$ cat src/rtl/fb_bank_arbiter_if.sv
// Framebuffer arbiter bus: display read port, two writer ports, swap control and RAM port.
// The arbiter takes the slave view; display, engines and RAM model take the master view.
interface fb_bank_arbiter_if #(
    parameter int ADDR_W = 13,
    parameter int DATA_W = 24
);
    logic              disp_req;
    logic [ADDR_W-1:0] disp_addr;
    logic              disp_grant;
    logic [DATA_W-1:0] disp_data;
    logic              disp_valid;
    logic              frame_end;

    logic [1:0]        wr_req;
    logic [ADDR_W-1:0] wr_addr0;
    logic [ADDR_W-1:0] wr_addr1;
    logic [DATA_W-1:0] wr_data0;
    logic [DATA_W-1:0] wr_data1;
    logic [1:0]        wr_grant;
    logic              wr_err;

    logic              swap_req;
    logic              swap_pending;
    logic              swap_done;
    logic              front_bank;

    logic [ADDR_W:0]   mem_addr;
    logic              mem_we;
    logic [DATA_W-1:0] mem_wdata;
    logic [DATA_W-1:0] mem_rdata;

    modport slave (
        input  disp_req, disp_addr, frame_end,
        input  wr_req, wr_addr0, wr_addr1, wr_data0, wr_data1,
        input  swap_req, mem_rdata,
        output disp_grant, disp_data, disp_valid,
        output wr_grant, wr_err,
        output swap_pending, swap_done, front_bank,
        output mem_addr, mem_we, mem_wdata
    );

    modport master (
        output disp_req, disp_addr, frame_end,
        output wr_req, wr_addr0, wr_addr1, wr_data0, wr_data1,
        output swap_req, mem_rdata,
        input  disp_grant, disp_data, disp_valid,
        input  wr_grant, wr_err,
        input  swap_pending, swap_done, front_bank,
        input  mem_addr, mem_we, mem_wdata
    );
endinterface

$ cat src/rtl/fb_bank_arbiter.sv
// Double-banked framebuffer arbiter: display reads the front bank, two round-robin engines
// write the back bank, and bank swaps are deferred to the next frame boundary.
module fb_bank_arbiter #(
    parameter int ADDR_W   = 13,
    parameter int DATA_W   = 24,
    parameter int FB_DEPTH = 4800
) (
    input  logic             clk_i,
    input  logic             rst_i,
    fb_bank_arbiter_if.slave fb
);

    localparam logic [0:0] ST_IDLE    = 1'b0;
    localparam logic [0:0] ST_PENDING = 1'b1;

    localparam logic [ADDR_W-1:0] DEPTH_LIM = ADDR_W'(FB_DEPTH);

    logic              disp_grant_q, disp_grant_d;
    logic              disp_valid_q;
    logic [1:0]        wr_grant_q, wr_grant_d;
    logic              wr_err_q, wr_err_d;
    logic              rr_q, rr_d;
    logic [ADDR_W:0]   mem_addr_q, mem_addr_d;
    logic              mem_we_q, mem_we_d;
    logic [DATA_W-1:0] mem_wdata_q, mem_wdata_d;

    logic [0:0]        state_q, state_d;
    logic              front_bank_q, front_bank_d;
    logic              swap_done_q, swap_done_d;

    logic              disp_elig;
    logic [1:0]        wr_elig;
    logic              wr_sel;
    logic [ADDR_W-1:0] wr_addr_sel;
    logic [DATA_W-1:0] wr_data_sel;

    // A requester showing its grant this cycle is still holding req; mask it to avoid a repeat.
    assign disp_elig = fb.disp_req & ~disp_grant_q;
    assign wr_elig   = fb.wr_req & ~wr_grant_q;

    // rr_q names the engine that wins a tie.
    assign wr_sel      = wr_elig[1] & (~wr_elig[0] | rr_q);
    assign wr_addr_sel = wr_sel ? fb.wr_addr1 : fb.wr_addr0;
    assign wr_data_sel = wr_sel ? fb.wr_data1 : fb.wr_data0;

    always_comb begin
        disp_grant_d = 1'b0;
        wr_grant_d   = 2'b00;
        wr_err_d     = wr_err_q;
        rr_d         = rr_q;
        mem_addr_d   = mem_addr_q;
        mem_we_d     = 1'b0;
        mem_wdata_d  = mem_wdata_q;

        if (disp_elig) begin
            disp_grant_d = 1'b1;
            mem_addr_d   = {front_bank_q, fb.disp_addr};
        end else if (|wr_elig) begin
            wr_grant_d  = wr_sel ? 2'b10 : 2'b01;
            rr_d        = ~wr_sel;
            mem_addr_d  = {~front_bank_q, wr_addr_sel};
            mem_wdata_d = wr_data_sel;
            // Out-of-range writes complete the handshake but never reach the RAM.
            if (wr_addr_sel < DEPTH_LIM) begin
                mem_we_d = 1'b1;
            end else begin
                wr_err_d = 1'b1;
            end
        end
    end

    always_comb begin
        state_d      = state_q;
        front_bank_d = front_bank_q;
        swap_done_d  = 1'b0;

        case (state_q)
            ST_IDLE: begin
                if (fb.swap_req && fb.frame_end) begin
                    front_bank_d = ~front_bank_q;
                    swap_done_d  = 1'b1;
                end else if (fb.swap_req) begin
                    state_d = ST_PENDING;
                end
            end
            ST_PENDING: begin
                if (fb.frame_end) begin
                    front_bank_d = ~front_bank_q;
                    swap_done_d  = 1'b1;
                    state_d      = ST_IDLE;
                end
            end
            default: state_d = ST_IDLE;
        endcase
    end

    always_ff @(posedge clk_i or negedge rst_i) begin
        if (!rst_i) begin
            disp_grant_q <= 1'b0;
            disp_valid_q <= 1'b0;
            wr_grant_q   <= '0;
            wr_err_q     <= 1'b0;
            rr_q         <= 1'b0;
            mem_addr_q   <= '0;
            mem_we_q     <= 1'b0;
            mem_wdata_q  <= '0;
            state_q      <= ST_IDLE;
            front_bank_q <= 1'b0;
            swap_done_q  <= 1'b0;
        end else begin
            disp_grant_q <= disp_grant_d;
            disp_valid_q <= disp_grant_q;
            wr_grant_q   <= wr_grant_d;
            wr_err_q     <= wr_err_d;
            rr_q         <= rr_d;
            mem_addr_q   <= mem_addr_d;
            mem_we_q     <= mem_we_d;
            mem_wdata_q  <= mem_wdata_d;
            state_q      <= state_d;
            front_bank_q <= front_bank_d;
            swap_done_q  <= swap_done_d;
        end
    end

    assign fb.disp_grant   = disp_grant_q;
    assign fb.disp_valid   = disp_valid_q;
    assign fb.disp_data    = fb.mem_rdata;
    assign fb.wr_grant     = wr_grant_q;
    assign fb.wr_err       = wr_err_q;
    assign fb.swap_pending = (state_q == ST_PENDING);
    assign fb.swap_done    = swap_done_q;
    assign fb.front_bank   = front_bank_q;
    assign fb.mem_addr     = mem_addr_q;
    assign fb.mem_we       = mem_we_q;
    assign fb.mem_wdata    = mem_wdata_q;

endmodule

$ cat src/flat_wrapper.sv
// flat-port wrapper written by rule: the top's interface ports become plain ports
module fb_bank_arbiter_flat 
#(
    parameter int ADDR_W   = 13,
    parameter int DATA_W   = 24,
    parameter int FB_DEPTH = 4800
)
  (clk_i, rst_i, fb_disp_req, fb_disp_addr, fb_frame_end, fb_wr_req, fb_wr_addr0, fb_wr_addr1, fb_wr_data0, fb_wr_data1, fb_swap_req, fb_mem_rdata, fb_disp_grant, fb_disp_data, fb_disp_valid, fb_wr_grant, fb_wr_err, fb_swap_pending, fb_swap_done, fb_front_bank, fb_mem_addr, fb_mem_we, fb_mem_wdata);
  fb_bank_arbiter_if #(.ADDR_W(ADDR_W), .DATA_W(DATA_W)) fb_i ();
  input  logic clk_i;
  input  logic rst_i;
  input wire logic [$bits(fb_i.disp_req)-1:0] fb_disp_req;
  input wire logic [$bits(fb_i.disp_addr)-1:0] fb_disp_addr;
  input wire logic [$bits(fb_i.frame_end)-1:0] fb_frame_end;
  input wire logic [$bits(fb_i.wr_req)-1:0] fb_wr_req;
  input wire logic [$bits(fb_i.wr_addr0)-1:0] fb_wr_addr0;
  input wire logic [$bits(fb_i.wr_addr1)-1:0] fb_wr_addr1;
  input wire logic [$bits(fb_i.wr_data0)-1:0] fb_wr_data0;
  input wire logic [$bits(fb_i.wr_data1)-1:0] fb_wr_data1;
  input wire logic [$bits(fb_i.swap_req)-1:0] fb_swap_req;
  input wire logic [$bits(fb_i.mem_rdata)-1:0] fb_mem_rdata;
  output wire logic [$bits(fb_i.disp_grant)-1:0] fb_disp_grant;
  output wire logic [$bits(fb_i.disp_data)-1:0] fb_disp_data;
  output wire logic [$bits(fb_i.disp_valid)-1:0] fb_disp_valid;
  output wire logic [$bits(fb_i.wr_grant)-1:0] fb_wr_grant;
  output wire logic [$bits(fb_i.wr_err)-1:0] fb_wr_err;
  output wire logic [$bits(fb_i.swap_pending)-1:0] fb_swap_pending;
  output wire logic [$bits(fb_i.swap_done)-1:0] fb_swap_done;
  output wire logic [$bits(fb_i.front_bank)-1:0] fb_front_bank;
  output wire logic [$bits(fb_i.mem_addr)-1:0] fb_mem_addr;
  output wire logic [$bits(fb_i.mem_we)-1:0] fb_mem_we;
  output wire logic [$bits(fb_i.mem_wdata)-1:0] fb_mem_wdata;
  assign fb_i.disp_req = fb_disp_req;
  assign fb_i.disp_addr = fb_disp_addr;
  assign fb_i.frame_end = fb_frame_end;
  assign fb_i.wr_req = fb_wr_req;
  assign fb_i.wr_addr0 = fb_wr_addr0;
  assign fb_i.wr_addr1 = fb_wr_addr1;
  assign fb_i.wr_data0 = fb_wr_data0;
  assign fb_i.wr_data1 = fb_wr_data1;
  assign fb_i.swap_req = fb_swap_req;
  assign fb_i.mem_rdata = fb_mem_rdata;
  assign fb_disp_grant = fb_i.disp_grant;
  assign fb_disp_data = fb_i.disp_data;
  assign fb_disp_valid = fb_i.disp_valid;
  assign fb_wr_grant = fb_i.wr_grant;
  assign fb_wr_err = fb_i.wr_err;
  assign fb_swap_pending = fb_i.swap_pending;
  assign fb_swap_done = fb_i.swap_done;
  assign fb_front_bank = fb_i.front_bank;
  assign fb_mem_addr = fb_i.mem_addr;
  assign fb_mem_we = fb_i.mem_we;
  assign fb_mem_wdata = fb_i.mem_wdata;
  fb_bank_arbiter #(.ADDR_W(ADDR_W), .DATA_W(DATA_W), .FB_DEPTH(FB_DEPTH)) u_core (.clk_i(clk_i), .rst_i(rst_i), .fb(fb_i));
endmodule
$ cat config.mk
export PLATFORM = ihp-sg13g2
export DESIGN_NAME = fb_bank_arbiter_flat
export DESIGN_NICKNAME = d
export VERILOG_FILES = /design/src/rtl/fb_bank_arbiter_if.sv /design/src/rtl/fb_bank_arbiter.sv /design/src/flat_wrapper.sv
export SDC_FILE = /design/constraint.sdc
export NUM_CORES = 1
export LEC_CHECK = 0
export BUFFER_PORTS_ARGS = -buffer_cell sg13g2_buf_2
export CAP_MARGIN = 40
export CORE_ASPECT_RATIO = 0.6
export CORE_UTILIZATION = 44
export DETAILED_ROUTE_END_ITERATION = 7
export PLACE_DENSITY = 0.93
export SYNTH_ARGS = -nofsm -noshare
export SYNTH_HDL_FRONTEND = slang
export SYNTH_SLANG_ARGS = --single-unit
export TNS_END_PERCENT = 100
$ cat constraint.sdc
create_clock -name clk_i -period 1.4 [get_ports clk_i]
set_input_delay 0.14 -clock clk_i [delete_from_list [all_inputs] [get_ports clk_i]]
set_output_delay 0.14 -clock clk_i [all_outputs]
set_load 0.05 [all_outputs]
==> impl_results.md, run 1 <==
- Status: finished clean
- DR WL Metal4: roughly 230 um
- Largest net degree at the start of global routing: 9
- Clk_skew: approximately 3.9 ps
- Antenna Violating Nets Remaining: 0
- Leading cell types in the layout, fill and taps excluded: 145 x buf_2, 61 x mux2_1, 48 x dfrbpq_1, 25 x inv_1, 21 x buf_1
- PortBufs: 140
- Worst Setup End Kind: flip-flop
- CP Buf/Inv Count: 2
- CTS max path bufs: 2
- DRC Markers: 0
- Root buffer cell: buf_4
- Cells after DPL: 361
- Hold endpoint: u_core.fb.swap_pending
- Min-delay src: fb_swap_req
- Cell mode on critical path: mux2_1
- Routed vias/inst: between 5 and 6
- Reg2Reg Launch Point: u_core.fb.wr_grant[0]
- Primary FF master, synth: dfrbpq_1
- Pins Over Slew Limit: 0
- Number of max-cap violations: 0
- Total Wirelength: 10900 um
- Via Count: 2053
- Utilization after layout: slightly below 60%
- Dpl hpwl: just over 9000 um
- First-pass GRT wire length: 16200 um
- Tcrit/Tclk final: between 80% and 90%
- Hold Path Class: primary input to flip-flop
- Crit path cell chain: nand2b_1, o21ai_1, buf_8, buf_2, mux2_1, mux2_1
- Cts bufs inserted: 9
- Vias in the first global route: 2319
- Initial antenna violation count: 0
- Syn_area_per_cell: 19.6 um2
- Worst Tran Pin Value: between 200 and 300 ps
- H-tree depth: 3
- R2R Setup Slk: 190 ps
- Crit-path slowest cell: dfrbpq_1
- Synthesized cell area: 4460 um2
- Layout Cells excl Fill: 371
- WL/cell: between 20 and 30 um
- Later-pin clock latency in the skew report: 230 ps
- DRT Pass-1 Iters: 4
- Layout cell share with drive strength beyond 1: about 42%
- Leakage: around 290 nW
- Hold_ws: 103 ps
- Yosys cell types: 20
- Antenna diodes: 0
- Ratio of total power to cell area: approximately 690 nW/um2
- Post-synth net total: 346
- Critical path depth in cells: 6
- Most common cell after layout, fill and taps aside: buf_2
- Max-fanout violation count: 0
- R2r endpoint: u_core.fb.mem_wdata[10]
- Metal3 WL: 5480 um
- Type of origin of the critical path: flip-flop
- Fin crit period: 1210 ps
- Wl on Metal2: 5220 um
- P&R area growth vs syn: 30.6%
- Cts repair resizes: 0
- Slowest stage delay, CP: 190 ps
- Worst setup margin: 187 ps
- Final setup violation count: 0
- Final instance area: 5820 um2
- Critical path required time: 1520 ps
- Gr ovfl total: 0
- Crit path max fanout: 8
- Placeable core area: 9800 um2
- Die width: 165 um
- RD Place Congestion: approximately 0.61
- Hold Vio Cnt, Final: 0
- Nets: 491
- Row count: 20
- Post-DP Area: 5680 um2
- Synthesis Warnings: 1
- Worst slack, placed: 205 ps
- Maximum VDD drop: 7.61 mV
- TNS Setup: 0 ps
- Taps Inserted: 0
- Die H: 113 um
- Hold Path Stages: 3
- RSZ-0062 raised after global routing: no
- Critical path class: flip-flop to flip-flop
- #FFs+latches synth: between 40 and 50
- Post-Synthesis Cells: 228
- Fill cells: 518
- Clock slew at reported path FFs: 50 ps
- Sequential fraction of the synthesis area: 52.7%
- Slew headroom: around nine tenths
- Max Freq: 824 MHz
- TritonCTS clock tree: done
- Iter 0 DRT Violations: 84
- CP arrival: 1330 ps
- Total power: 4.04 mW
- Crit path max-delay family: multiplexers
- Reg2Reg Depth: 6
- Ports: 189
- Sink Count: 48
- Total Die Area: 18600 um2
- Starting Density: a little under half
- Gr usage total: 7.99%
[sequential cells by signal (all words and copies together), names as in the netlist]
name and count:
u_core.fb.swap_pending 1, u_core.rr_q 1, u_core.fb.wr_grant 2, u_core.fb.wr_err 1, u_core.fb.mem_addr 14, u_core.fb.disp_valid 1, u_core.fb.front_bank 1, u_core.fb.mem_we 1
u_core.fb.mem_wdata 24, u_core.fb.swap_done 1, u_core.fb.disp_grant 1
[power by group]
group	switching (mW)	internal [mW]	total, mW
sequential	0.103	2.19	2.29
combinational	0.750	0.477	1.23
clock	0.280	0.236	0.517
[cells by family after synthesis]
group / Yosys count / synth area share (%)
AND/OR/NAND/NOR: 18 / 3.46
multiplexers: 61 / 24.8
buffers and inverters: 60 / 9.52
XOR/XNOR: 1 / 0.326
AO/OA/AOI/OAI: 40 / 9.14
flip-flops: 48 / 52.7
[routing by layer]
| metal | global-route usage [%] | share of wire [%] | vias up |
|---|---|---|---|
| Metal2 | 17.6 | 48 | 937 |
| Metal3 | 14.3 | 50 | 35 |
| Metal4 | 0.376 | 2.1 | 0 |
| Metal1 | - | - | 1081 |
| Metal5 | 0 | 0 | - |
[worst max path at each step]
| stage | slack [ps] | start | endpoint |
|---|---|---|---|
| 2_1_floorplan | 200 | u_core.fb.wr_grant[0] | u_core.fb.mem_addr[9] |
| 6_report | 190 | u_core.fb.wr_grant[0] | u_core.fb.mem_wdata[10] |
| 5_1_grt | 80 | u_core.fb.disp_grant | u_core.fb.mem_addr[8] |
| 3_3_place_gp | 240 | fb_wr_req[0] | u_core.fb.mem_addr[11] |
| 3_5_place_dp | 210 | u_core.fb.wr_grant[0] | u_core.fb.mem_wdata[6] |
| 4_1_cts | 190 | u_core.fb.wr_grant[0] | u_core.fb.mem_wdata[6] |
[synth_stat cells, types with 3 or more instances]
library cell  number  area, um2
mux2_1            61       1110
dfrbpq_1          48       2350
buf_1             27        196
inv_1             25        136
o21ai_1           16        145
a22oi_1           14        152
buf_2              6       54.4
a21oi_1            5       45.4
nor2_1             5       36.3
nor2b_1            5       45.4
a21o_1             4       50.8
nand2b_1           3       27.2
[what timing repair did]
action                                  4_1_cts  5_1_grt
hold buffers                                  0        1
setup buffers                                 0        0
endpoints found under the setup margin        0        0
endpoints found under the hold margin         0        1
[tightest hold or removal path, delay by kind of cell]
family / cells / cell delay [ps]
simple gates: 2 / 80
buf+inv: 1 / 50
[final cells by class]
type	count	area [um2]	area share, %
Multi-Input combinational cell	120	1680	28.9
Clock buffer	9	131	2.24
Timing Repair Buffer	169	1520	26.1
Sequential cell	48	2350	40.4
Inverter	25	136	2.34
(Power assumes the default switching activity.)
==> run 2, diff against run 1 <==
--- a/config.mk
+++ b/config.mk
@@ -13,2 +13,4 @@
 export PLACE_DENSITY = 0.93
+export REMOVE_ABC_BUFFERS = 1
+export SKIP_LAST_GASP = 1
 export SYNTH_ARGS = -nofsm -noshare
--- a/constraint.sdc
+++ b/constraint.sdc
@@ -3,2 +3,2 @@
 set_output_delay 0.14 -clock clk_i [all_outputs]
-set_load 0.05 [all_outputs]
+set_load 0.005 [all_outputs]
==> run 2 against run 1 <==
Net effect: worst hold slack lost 66 ps; non-clock buffer count decreased by 4; combinational power decreased by 38%; final cell count shrank 1.1%; first-iteration DRC count rose by 13%; fmax decreased by 4.2%; highest routed layer is now Metal5; sequential share of layout area rose by 0.28 points; total power fell by 12%; core utilization fell by 0.41 points; setup slack got worse by 53 ps; sequential cell count unchanged.
==> impl_results.md, run 2 (synthesis gave the netlist of run 1 again) <==
- Status: finished clean
- Hold endpoint: u_core.fb.swap_pending
- Nets: 487
- Number of max-cap violations: 0
- Largest net degree at the start of global routing: 9
- Post CTS Setup Buffer Count: 0
- Hold Path Stages: 2
- Reg2Reg Depth: 6
- Slowest stage delay, CP: 190 ps
- CP Buf/Inv Count: 2
- Layout cell share with drive strength beyond 1: between 40% and 50%
- Cell mode on critical path: mux2_1
- Via Count: ~2000
- Reg2Reg Launch Point: u_core.fb.wr_grant[0]
- Fin crit period: ~1300 ps
- DRT Pass-1 Iters: 4
- DRC Markers: 0
- RD Place Congestion: 0.570
- Crit-path slowest cell: dfrbpq_1
- Critical path required time: 1510 ps
- First-pass GRT wire length: 16700 um
- Root buffer cell: buf_4
- Leakage: roughly 290 nW
- Taps Inserted: 0
- R2R Setup Slk: 130 ps
- Slew headroom: 81.9%
- CP arrival: ~1400 ps
- Placeable core area: 9800 um2
- Max-fanout violation count: 0
- TNS Setup: 0 ps
- Hold Path Class: primary input to flip-flop
- Vias in the first global route: around 2300
- Maximum VDD drop: 5.01 mV
- Die H: ~110 um
- Max Freq: 790 MHz
- Type of origin of the critical path: flip-flop
- CTS max path bufs: 2
- Iter 0 DRT Violations: between 90 and 100
- R2r endpoint: u_core.fb.mem_wdata[9]
- Routed vias/inst: 5.54
- Antenna diodes: 0
- Initial antenna violation count: 0
- Pins Over Slew Limit: 0
- Most common cell after layout, fill and taps aside: buf_2
- PortBufs: 140
- Total Wirelength: 11400 um
- WL/cell: 31.2 um
- Post-DP Area: between 5000 and 6000 um2
- Sink Count: 48
- Clk_skew: 8.37 ps
- TritonCTS clock tree: done
- Gr ovfl total: 0
- Crit path from: u_core.fb.wr_grant[0]
- Crit path cell chain: nand2b_1, o21ai_1, buf_1, buf_2, mux2_1, mux2_1
- Tcrit/Tclk final: 90.5%
- Worst Tran Pin Value: 453 ps
- Dpl hpwl: approximately 9700 um
- Starting Density: 45.5%
- Later-pin clock latency in the skew report: 230 ps
- Hold Vio Cnt, Final: 0
- Cts repair resizes: 0
- Total power: roughly 3.6 mW
- Gr usage total: 8.24%
- Leading cell types in the layout, fill and taps excluded: 144 x buf_2, 61 x mux2_1, 48 x dfrbpq_1, 25 x inv_1, 19 x buf_1
- Antenna Violating Nets Remaining: 0
- P&R area growth vs syn: 29.7%
- Min-delay src: fb_frame_end
- Hold_buf cts: 0
- Clock slew at reported path FFs: 40 ps
- Critical path class: flip-flop to flip-flop
- Final instance area: 5780 um2
- H-tree depth: 3
- Ports: between 150 and 200
- Crit path max-delay family: multiplexers
- Largest register FFs: 24
- RSZ-0062 raised after global routing: no
- Ratio of total power to cell area: around 620 nW/um2
- Worst Setup End Kind: flip-flop
- Crit path max fanout: 8
- Final setup violation count: 0
- Die width: 165 um
- Cts bufs inserted: 9
- Row count: 20
- Total Die Area: 18600 um2
run 2: cell types whose count changed in the layout (fill, tap and decap cells not counted), sizes merged:
cell and delta:
dlygate4sd3 -1, buf -3
run 2: area by class of cell:
| cell class | instances | area, um2 |
|---|---|---|
| clock buffer | 9 | 131 |
| fill | 533 | 4010 |
| inverter | 25 | 136 |
| multi-input combinational | 120 | 1680 |
| sequential | 48 | 2350 |
| timing repair buffer | 165 | 1480 |
run 2: routing by layer:
layer   share of wire (%)  wire [um]  GRT usage [%]  vias to the layer above
Metal3                 47       5390           14.3                       28
Metal5               0.59         68              0                        -
Metal1                  -          -              -                     1076
Metal2                 51       5890           19.2                      924
Metal4               0.86         98              0                        6
run 2: how the worst max path moves through the flow:
stage	depth (start not counted)	slack [ps]	to
final	6	130	u_core.fb.mem_wdata[9]
after global routing	6	50	u_core.fb.mem_wdata[9]
after CTS	6	130	u_core.fb.mem_wdata[9]
after detailed placement	7	180	u_core.fb.mem_wdata[9]
after global placement	7	200	u_core.fb.mem_wdata[12]
after floorplan	4	-920	u_core.fb.wr_err
run 2: report_power, final:
group	switching [mW]	internal [mW]
registers	0.103	2.19
logic	0.306	0.462
clock network	0.273	0.236
total	0.683	2.89
run 2: stage by stage:
stage               utilization [%]  setup slack (ps)  hold WS, ps  instances
floorplan                         -              -922          196        193
global placement               57.7               198          204        358
detailed placement             57.7               180          215        358
CTS                            59.0               132         24.4        367
global route                   59.0              51.5         11.0        367
finish                         59.0               134         36.8        367
run 2: worst register-to-register path: cells and delay by family, from the launching register on:
| family | cells | stage delay [ps] |
|---|---|---|
| AO/OA/AOI/OAI | 1 | 190 |
| buffers and inverters | 2 | 310 |
| flip-flops | 1 | 190 |
| multiplexers | 2 | 330 |
| AND/OR/NAND/NOR | 1 | 130 |
